--- config.mk ---
export PLATFORM = ihp-sg13g2
export DESIGN_NAME = ofs_plat_avalon_burst_credit_arb_flat
export DESIGN_NICKNAME = d
export VERILOG_FILES = /design/src/rtl/ofs_plat_avalon_burst_credit_arb_if.sv /design/src/rtl/ofs_plat_avalon_burst_credit_arb.sv /design/src/flat_wrapper.sv
export SDC_FILE = /design/constraint.sdc
export NUM_CORES = 1
export LEC_CHECK = 0
export ABC_AREA = 1
export ABC_CLOCK_PERIOD_IN_PS = 2000
export BUFFER_PORTS_ARGS = -buffer_cell sg13g2_buf_2
export CORE_MARGIN = 35
export CORE_UTILIZATION = 35
export DETAILED_ROUTE_END_ITERATION = 12
export SETUP_SLACK_MARGIN = 0.1
export SKIP_LAST_GASP = 1
export SLEW_MARGIN = 5
export SYNTH_ARGS = -nofsm -noshare
export SYNTH_HDL_FRONTEND = slang
export SYNTH_SLANG_ARGS = --single-unit
--- constraint.sdc ---
create_clock -name clk -period 2 [get_ports clk]
set_input_delay 0.2 -clock clk [delete_from_list [all_inputs] [get_ports clk]]
set_output_delay 0.2 -clock clk [all_outputs]
set_load 0.01 [all_outputs]
--- src/rtl/ofs_plat_avalon_burst_credit_arb_if.sv ---
// Request/slave-side bundle of the burst credit arbiter: per-port heads, the
// forwarded beat, and the completion return from the port-index tracker.
interface ofs_plat_avalon_burst_credit_arb_if #(
  parameter int NUM_PORTS       = 2,
  parameter int BURST_CNT_WIDTH = 7
);
  localparam int IDX_W = (NUM_PORTS > 1) ? $clog2(NUM_PORTS) : 1;

  logic [NUM_PORTS-1:0]                 req_valid;
  logic [NUM_PORTS*BURST_CNT_WIDTH-1:0] req_burstcount;
  logic [NUM_PORTS-1:0]                 req_ready;
  logic                                 slave_waitrequest;
  logic                                 slave_valid;
  logic [IDX_W-1:0]                     grant_idx;
  logic                                 grant_sop;
  logic                                 rsp_done;
  logic [IDX_W-1:0]                     rsp_port_idx;

  // Arbiter view.
  modport slave (
    input  req_valid, req_burstcount, slave_waitrequest, rsp_done, rsp_port_idx,
    output req_ready, slave_valid, grant_idx, grant_sop
  );

  // Requester / environment view.
  modport master (
    output req_valid, req_burstcount, slave_waitrequest, rsp_done, rsp_port_idx,
    input  req_ready, slave_valid, grant_idx, grant_sop
  );
endinterface

--- src/rtl/ofs_plat_avalon_burst_credit_arb.sv ---
// Burst-aware round-robin arbiter with per-port outstanding-burst credits.
// Define OFS_PLAT_AVALON_BURST_ARB_STATS_EN to add per-port SOP/starvation counters.
module ofs_plat_avalon_burst_credit_arb #(
  parameter int NUM_PORTS       = 2,
  parameter int BURST_CNT_WIDTH = 7,
  parameter int MAX_OUTSTANDING = 16,
  parameter int HOLD_FOR_BURST  = 1
) (
  input  logic                   clk,
  input  logic                   reset_n,
  ofs_plat_avalon_burst_credit_arb_if.slave bus,
  output logic [NUM_PORTS-1:0]   credit_avail,
  output logic                   idle
`ifdef OFS_PLAT_AVALON_BURST_ARB_STATS_EN
  ,
  output logic [NUM_PORTS*32-1:0] stat_sop_count,
  output logic [NUM_PORTS*32-1:0] stat_starve_cycles
`endif
);
  localparam int IDX_W = (NUM_PORTS > 1) ? $clog2(NUM_PORTS) : 1;
  localparam int CRD_W = $clog2(MAX_OUTSTANDING + 1);

  typedef enum logic {ARB = 1'b0, BURST = 1'b1} state_e;

  state_e                     state_q, state_d;
  logic [IDX_W-1:0]           rr_q, rr_d;
  logic [IDX_W-1:0]           locked_q, locked_d;
  logic [BURST_CNT_WIDTH-1:0] beats_left_q, beats_left_d;
  logic [CRD_W-1:0]           credit_q [NUM_PORTS];
  logic [CRD_W-1:0]           credit_d [NUM_PORTS];
  logic [NUM_PORTS-1:0]       credit_avail_q, credit_avail_d;

  logic [NUM_PORTS-1:0]       eligible;
  logic [NUM_PORTS-1:0]       crd_dec, crd_inc;
  logic [IDX_W-1:0]           winner;
  logic                       win_found;
  logic [BURST_CNT_WIDTH-1:0] win_bc;
  logic                       sop_grant;
  logic                       fwd;
  logic [NUM_PORTS-1:0]       ready;
  logic [IDX_W-1:0]           grant_idx_c;
  logic                       all_full;

  always_comb begin
    for (int p = 0; p < NUM_PORTS; p++) begin
      eligible[p] = bus.req_valid[p] && (credit_q[p] != '0);
    end
  end

  // First eligible port at or after the RR pointer, wrapping at NUM_PORTS.
  always_comb begin
    int               cand;
    logic [IDX_W-1:0] cand_idx;
    winner    = '0;
    win_found = 1'b0;
    cand      = 0;
    cand_idx  = '0;
    for (int i = 0; i < NUM_PORTS; i++) begin
      cand = int'(rr_q) + i;
      if (cand >= NUM_PORTS) cand = cand - NUM_PORTS;
      cand_idx = IDX_W'(cand);
      if (!win_found && eligible[cand_idx]) begin
        win_found = 1'b1;
        winner    = cand_idx;
      end
    end
  end

  assign win_bc = bus.req_burstcount[int'(winner)*BURST_CNT_WIDTH +: BURST_CNT_WIDTH];

  always_comb begin
    state_d      = state_q;
    rr_d         = rr_q;
    locked_d     = locked_q;
    beats_left_d = beats_left_q;
    ready        = '0;
    fwd          = 1'b0;
    sop_grant    = 1'b0;
    grant_idx_c  = '0;
    case (state_q)
      ARB: begin
        if (!bus.slave_waitrequest && win_found) begin
          sop_grant      = 1'b1;
          fwd            = 1'b1;
          ready[winner]  = 1'b1;
          grant_idx_c    = winner;
          rr_d           = (int'(winner) == NUM_PORTS - 1) ? '0 : winner + IDX_W'(1);
          // burstcount 0 falls through here and behaves as a single beat
          if ((HOLD_FOR_BURST != 0) && (win_bc > BURST_CNT_WIDTH'(1))) begin
            locked_d     = winner;
            beats_left_d = win_bc - BURST_CNT_WIDTH'(1);
            state_d      = BURST;
          end
        end
      end
      BURST: begin
        grant_idx_c = locked_q;
        if (!bus.slave_waitrequest && bus.req_valid[locked_q]) begin
          fwd             = 1'b1;
          ready[locked_q] = 1'b1;
          beats_left_d    = beats_left_q - BURST_CNT_WIDTH'(1);
          if (beats_left_q == BURST_CNT_WIDTH'(1)) state_d = ARB;
        end
      end
      default: state_d = ARB;
    endcase
  end

  // A grant and a completion on the same port in one cycle cancel out.
  always_comb begin
    all_full = 1'b1;
    for (int p = 0; p < NUM_PORTS; p++) begin
      crd_dec[p] = sop_grant && (winner == IDX_W'(p));
      crd_inc[p] = bus.rsp_done && (bus.rsp_port_idx == IDX_W'(p));
      credit_d[p] = credit_q[p];
      if (crd_dec[p] && !crd_inc[p]) begin
        credit_d[p] = credit_q[p] - CRD_W'(1);
      end else if (crd_inc[p] && !crd_dec[p] && (credit_q[p] != CRD_W'(MAX_OUTSTANDING))) begin
        credit_d[p] = credit_q[p] + CRD_W'(1);
      end
      credit_avail_d[p] = (credit_d[p] != '0);
      if (credit_q[p] != CRD_W'(MAX_OUTSTANDING)) all_full = 1'b0;
    end
  end

  always_ff @(posedge clk or negedge reset_n) begin
    if (!reset_n) begin
      state_q        <= ARB;
      rr_q           <= '0;
      locked_q       <= '0;
      beats_left_q   <= '0;
      credit_avail_q <= '1;
      for (int p = 0; p < NUM_PORTS; p++) credit_q[p] <= CRD_W'(MAX_OUTSTANDING);
    end else begin
      state_q        <= state_d;
      rr_q           <= rr_d;
      locked_q       <= locked_d;
      beats_left_q   <= beats_left_d;
      credit_avail_q <= credit_avail_d;
      for (int p = 0; p < NUM_PORTS; p++) credit_q[p] <= credit_d[p];
    end
  end

  // Handshake outputs are combinational, so gate them while reset is held.
  assign bus.req_ready   = reset_n ? ready : '0;
  assign bus.slave_valid = reset_n & fwd;
  assign bus.grant_sop   = reset_n & sop_grant;
  assign bus.grant_idx   = grant_idx_c;
  assign credit_avail    = credit_avail_q;
  assign idle            = (state_q == ARB) && all_full && (bus.req_valid == '0);

`ifdef OFS_PLAT_AVALON_BURST_ARB_STATS_EN
  logic [31:0] sop_cnt_q    [NUM_PORTS];
  logic [31:0] starve_cnt_q [NUM_PORTS];

  always_ff @(posedge clk or negedge reset_n) begin
    if (!reset_n) begin
      for (int p = 0; p < NUM_PORTS; p++) begin
        sop_cnt_q[p]    <= '0;
        starve_cnt_q[p] <= '0;
      end
    end else begin
      for (int p = 0; p < NUM_PORTS; p++) begin
        if (crd_dec[p]) sop_cnt_q[p] <= sop_cnt_q[p] + 32'd1;
        if ((state_q == ARB) && !bus.slave_waitrequest && eligible[p] && !crd_dec[p]) begin
          starve_cnt_q[p] <= starve_cnt_q[p] + 32'd1;
        end
      end
    end
  end

  for (genvar p = 0; p < NUM_PORTS; p++) begin : g_stat
    assign stat_sop_count[p*32 +: 32]     = sop_cnt_q[p];
    assign stat_starve_cycles[p*32 +: 32] = starve_cnt_q[p];
  end
`endif
endmodule

--- src/flat_wrapper.sv ---
// flat-port wrapper written by rule: the top's interface ports become plain ports
module ofs_plat_avalon_burst_credit_arb_flat 
#(
  parameter int NUM_PORTS       = 2,
  parameter int BURST_CNT_WIDTH = 7,
  parameter int MAX_OUTSTANDING = 16,
  parameter int HOLD_FOR_BURST  = 1
)
  (clk, reset_n, credit_avail, idle, bus_req_valid, bus_req_burstcount, bus_slave_waitrequest, bus_rsp_done, bus_rsp_port_idx, bus_req_ready, bus_slave_valid, bus_grant_idx, bus_grant_sop);
  ofs_plat_avalon_burst_credit_arb_if #(.NUM_PORTS(NUM_PORTS), .BURST_CNT_WIDTH(BURST_CNT_WIDTH)) bus_i ();
  input  logic clk;
  input  logic reset_n;
  output logic [NUM_PORTS-1:0] credit_avail;
  output logic idle;
  input wire logic [$bits(bus_i.req_valid)-1:0] bus_req_valid;
  input wire logic [$bits(bus_i.req_burstcount)-1:0] bus_req_burstcount;
  input wire logic [$bits(bus_i.slave_waitrequest)-1:0] bus_slave_waitrequest;
  input wire logic [$bits(bus_i.rsp_done)-1:0] bus_rsp_done;
  input wire logic [$bits(bus_i.rsp_port_idx)-1:0] bus_rsp_port_idx;
  output wire logic [$bits(bus_i.req_ready)-1:0] bus_req_ready;
  output wire logic [$bits(bus_i.slave_valid)-1:0] bus_slave_valid;
  output wire logic [$bits(bus_i.grant_idx)-1:0] bus_grant_idx;
  output wire logic [$bits(bus_i.grant_sop)-1:0] bus_grant_sop;
  assign bus_i.req_valid = bus_req_valid;
  assign bus_i.req_burstcount = bus_req_burstcount;
  assign bus_i.slave_waitrequest = bus_slave_waitrequest;
  assign bus_i.rsp_done = bus_rsp_done;
  assign bus_i.rsp_port_idx = bus_rsp_port_idx;
  assign bus_req_ready = bus_i.req_ready;
  assign bus_slave_valid = bus_i.slave_valid;
  assign bus_grant_idx = bus_i.grant_idx;
  assign bus_grant_sop = bus_i.grant_sop;
  ofs_plat_avalon_burst_credit_arb #(.NUM_PORTS(NUM_PORTS), .BURST_CNT_WIDTH(BURST_CNT_WIDTH), .MAX_OUTSTANDING(MAX_OUTSTANDING), .HOLD_FOR_BURST(HOLD_FOR_BURST)) u_core (.clk(clk), .reset_n(reset_n), .bus(bus_i), .credit_avail(credit_avail), .idle(idle));
endmodule
==> impl_metrics.csv <==
group,metric,value,unit
run_status,outcome,"completed",
floorplan,coreArea,0.00849,sq mm
route,drtIter0Drc,67,
final_layout,seqCellArea,0.00108,sq mm
setup_path,critPathKind,"reg2reg",
global_routing,grt_pass1_wl,10000,microns
cts,cts_root_buf,"buf_4",
setup_path,worstSetupStartpointType,"flip-flop",
setup_path,crit_fanout,8,
timing,worstMarginPinSlew,0.283,ns
cts,holdBufCountCts,0,
floorplan,fp.dieH,164,microns
setup_path,path_cells,"nor2_2 > nand4_1 > nand3_1 > buf_2 > nand3b_1 > nand2_1 > nand2_1 > nor2_2 > nand2_1 > nand3_1 > buf_2 > nand3_1 > nand2_1",
placed_design,dpl_cell_area,0.00333,sq mm
final_layout,finalNetCount,328,
floorplan,chipWidth,164,microns
floorplan,rows,24,
logic_synthesis,syn_inst,265,
placed_design,place_ws,0.255,ns
setup_path,required,2.07,ns
route,postRouteAntennaNets,0,
setup_path,cp_slowest_cell,"dfrbpq_1",
timing,period_needed,1.67,ns
timing,rsz0062_at_grt,"false",
final_layout,drive_gt1_frac,0.163,
logic_synthesis,synth_cell_types,25,
setup_path,end_kind,"flip-flop",
route,first_pass_iters,4,
timing,final_max_slew_viol_count,0,
global_routing,grt_max_degree,9,
cts,htreeDepth,2,
floorplan,initial_core_util,0.362,
power,p_per_area,565,mW/mm^2
cts,cts-buffers-inserted,5,
route,wl_per_cell,20.5,microns
setup_path,crit_top_cell,"nand2_1",
timing,drv_fanout,0,
cts,cts_tree,"built",
final_layout,syn_to_final_growth,11.7,%
timing,fin_setup_tns,0,ns
route,drc,0,
final_layout,finalInstanceArea,0.00343,sq mm
setup_path,crit_buf_inv,2,
logic_synthesis,ys_ff_latch,22,
worst_hold_path,hp-class,"in2async",
placed_design,place.gp.congestion,0.495,
cts,cts.sink_count,22,
floorplan,nWellTaps,0,
power,p_leak,322,nW
placed_design,dpl.hpwl,5270,microns
timing,setup_slack,0.331,ns
floorplan,dieArea,0.0268,sq mm
flow_run,cap_violations,0,
logic_synthesis,ys_seq_area_frac,0.351,
route,via_per_inst,5.45,
final_layout,fillCellCount,581,
placed_design,io_buffers,28,
floorplan,pin_count,29,
final_layout,num_antenna_cells,0,
final_layout,multi_input_area,0.00166,sq mm
cts,clk_latency,0.19,ns
logic_synthesis,syn_area_per_cell,11.6,sq um
cts,cts_buffer_depth,2,
global_routing,globalRouteTotalUtil,0.0328,
global_routing,grt_pass1_vias,1701,
timing,hold_viol,0,
power,peakVddDrop,5750,uV
global_routing,overflow,0,
timing,fmax,599,MHz
route,num_vias,1674,
route,drt_wl_total,6280,microns
setup_path,worst_ep_arrival_time,1.74,ns
setup_path,crit_family,"simple AND/OR/NAND/NOR gates",
timing,setup_viol,0,
logic_synthesis,yosysWarnings,1,
cts,path_clk_slew,0.05,ns
timing,slew_headroom,0.887,
logic_synthesis,syn-num-nets,286,
timing,fin_skew,0.00316,ns
setup_path,max_stage_delay,0.22,ns
global_routing,antenna_found_initial,0,
timing,fin_crit_sh,0.835,
logic_synthesis,syn_area,0.00307,sq mm
-- placed cells by master, fill, tap and decap left out, types with 7 or more instances in the layout --
master    netlist  routed
a21oi_1        18      18
nand2_2         7       7
dfrbpq_1       22      22
nand3_1        25      25
buf_2           0      30
nor2_1         24      24
nand2b_1        7       7
nand2_1        70      70
nand4_1         8       8
o21ai_1         7       7
buf_1           1       8
inv_1          47      49
-- repair_timing --
| item | CTS | global route |
|---|---|---|
| setup buffers | 0 | 1 |
| resized for setup | 0 | 2 |
| endpoints found under the setup margin | 0 | 10 |
-- per-layer routing --
layer / share of wire / vias to the layer above / wire (microns) / GRT usage
Metal5: 0 / - / 0 / 0
Metal4: 0.019 / 0 / 117 / 0
Metal3: 0.44 / 21 / 2780 / 0.0555
Metal2: 0.54 / 722 / 3380 / 0.0781
Metal1: - / 931 / - / -
-- power by group --
part | switching, W | internal [W]
Clock | 0.000106 | 0.0000954
Combinational | 0.000444 | 0.000295
Sequential | 0.000118 | 0.000878
Total | 0.000669 | 0.00127
-- worst paths after layout --
check                              startpoint                      to  slack [ns]  depth (start not counted)
min reg2reg                       u_core.rr_q             u_core.rr_q        0.33                          2
max                        u_core.credit_q[5]  u_core.beats_left_q[2]        0.33                         13
min in group clk                  u_core.rr_q             u_core.rr_q        0.33                          2
max reg2reg                u_core.credit_q[5]  u_core.beats_left_q[2]        0.33                         13
max in group asynchronous             reset_n      u_core.credit_q[8]        1.28                          3
min                                   reset_n         u_core.locked_q        0.22                          1
-- sequential cells by signal (all words and copies together), names as in the netlist --
register and flops:
u_core.credit_q 10, u_core.state_q 1, u_core.credit_avail 2, u_core.locked_q 1, u_core.rr_q 1, u_core.beats_left_q 7
-- cell families (layout without fill, tap and decap cells) --
family                 after synthesis  after routing  synth area share
buffers and inverters               52             94             0.109
flip-flops                          22             22             0.351
XOR/XNOR                             5              5            0.0236
AND/OR/NAND/NOR                    157            157             0.426
AO/OA/AOI/OAI                       29             29            0.0898
-- synthesized netlist by cell type --
master	count	area (sq um)
a21o_1	1	12.7
nand4_1	8	87.1
nor2b_1	1	9.07
nor2_2	3	32.7
nor2_1	24	174
buf_8	2	47.2
nor3_1	6	54.4
o21ai_1	7	63.5
xnor2_1	5	72.6
a21oi_2	1	14.5
nand2b_2	2	29.0
a21oi_1	18	163
nand2b_1	7	63.5
nand2_2	7	76.2
and4_1	1	14.5
dfrbpq_1	22	1080
buf_4	1	14.5
inv_4	1	10.9
buf_1	1	7.26
or2_1	1	9.07
nand3b_1	2	25.4
nand3_1	25	227
inv_1	47	256
nand2_1	70	508
a22oi_1	2	21.7
-- worst register-to-register path, stage delays in order, from the launching register on --
cell and delay, ns:
dfrbpq_1 0.22, nor2_2 0.11, nand4_1 0.14, nand3_1 0.10
buf_2 0.13, nand3b_1 0.09, nand2_1 0.08, nand2_1 0.09
nor2_2 0.15, nand2_1 0.08, nand3_1 0.10, buf_2 0.15
nand3_1 0.08, nand2_1 0.05
-- cell type report --
cell class	instances	share of cell area
repair buffers	39	0.100
flip-flops and latches	22	0.314
multi-input cells	191	0.483
clock inverters	2	0.00317
clock buffers	5	0.0212
inverters	48	0.0777
-- metrics by stage --
step	total power (W)	utilization	instances	hold WS, ns
3_3_place_gp	0.00173	0.392	299	0.311
6_report	0.00194	0.404	307	0.217
2_1_floorplan	0.00156	-	265	0.275
3_5_place_dp	0.00174	0.392	299	0.313
4_1_cts	0.00195	0.402	306	0.213
5_1_grt	0.00210	0.404	307	0.208
(Power assumes the default switching activity.)
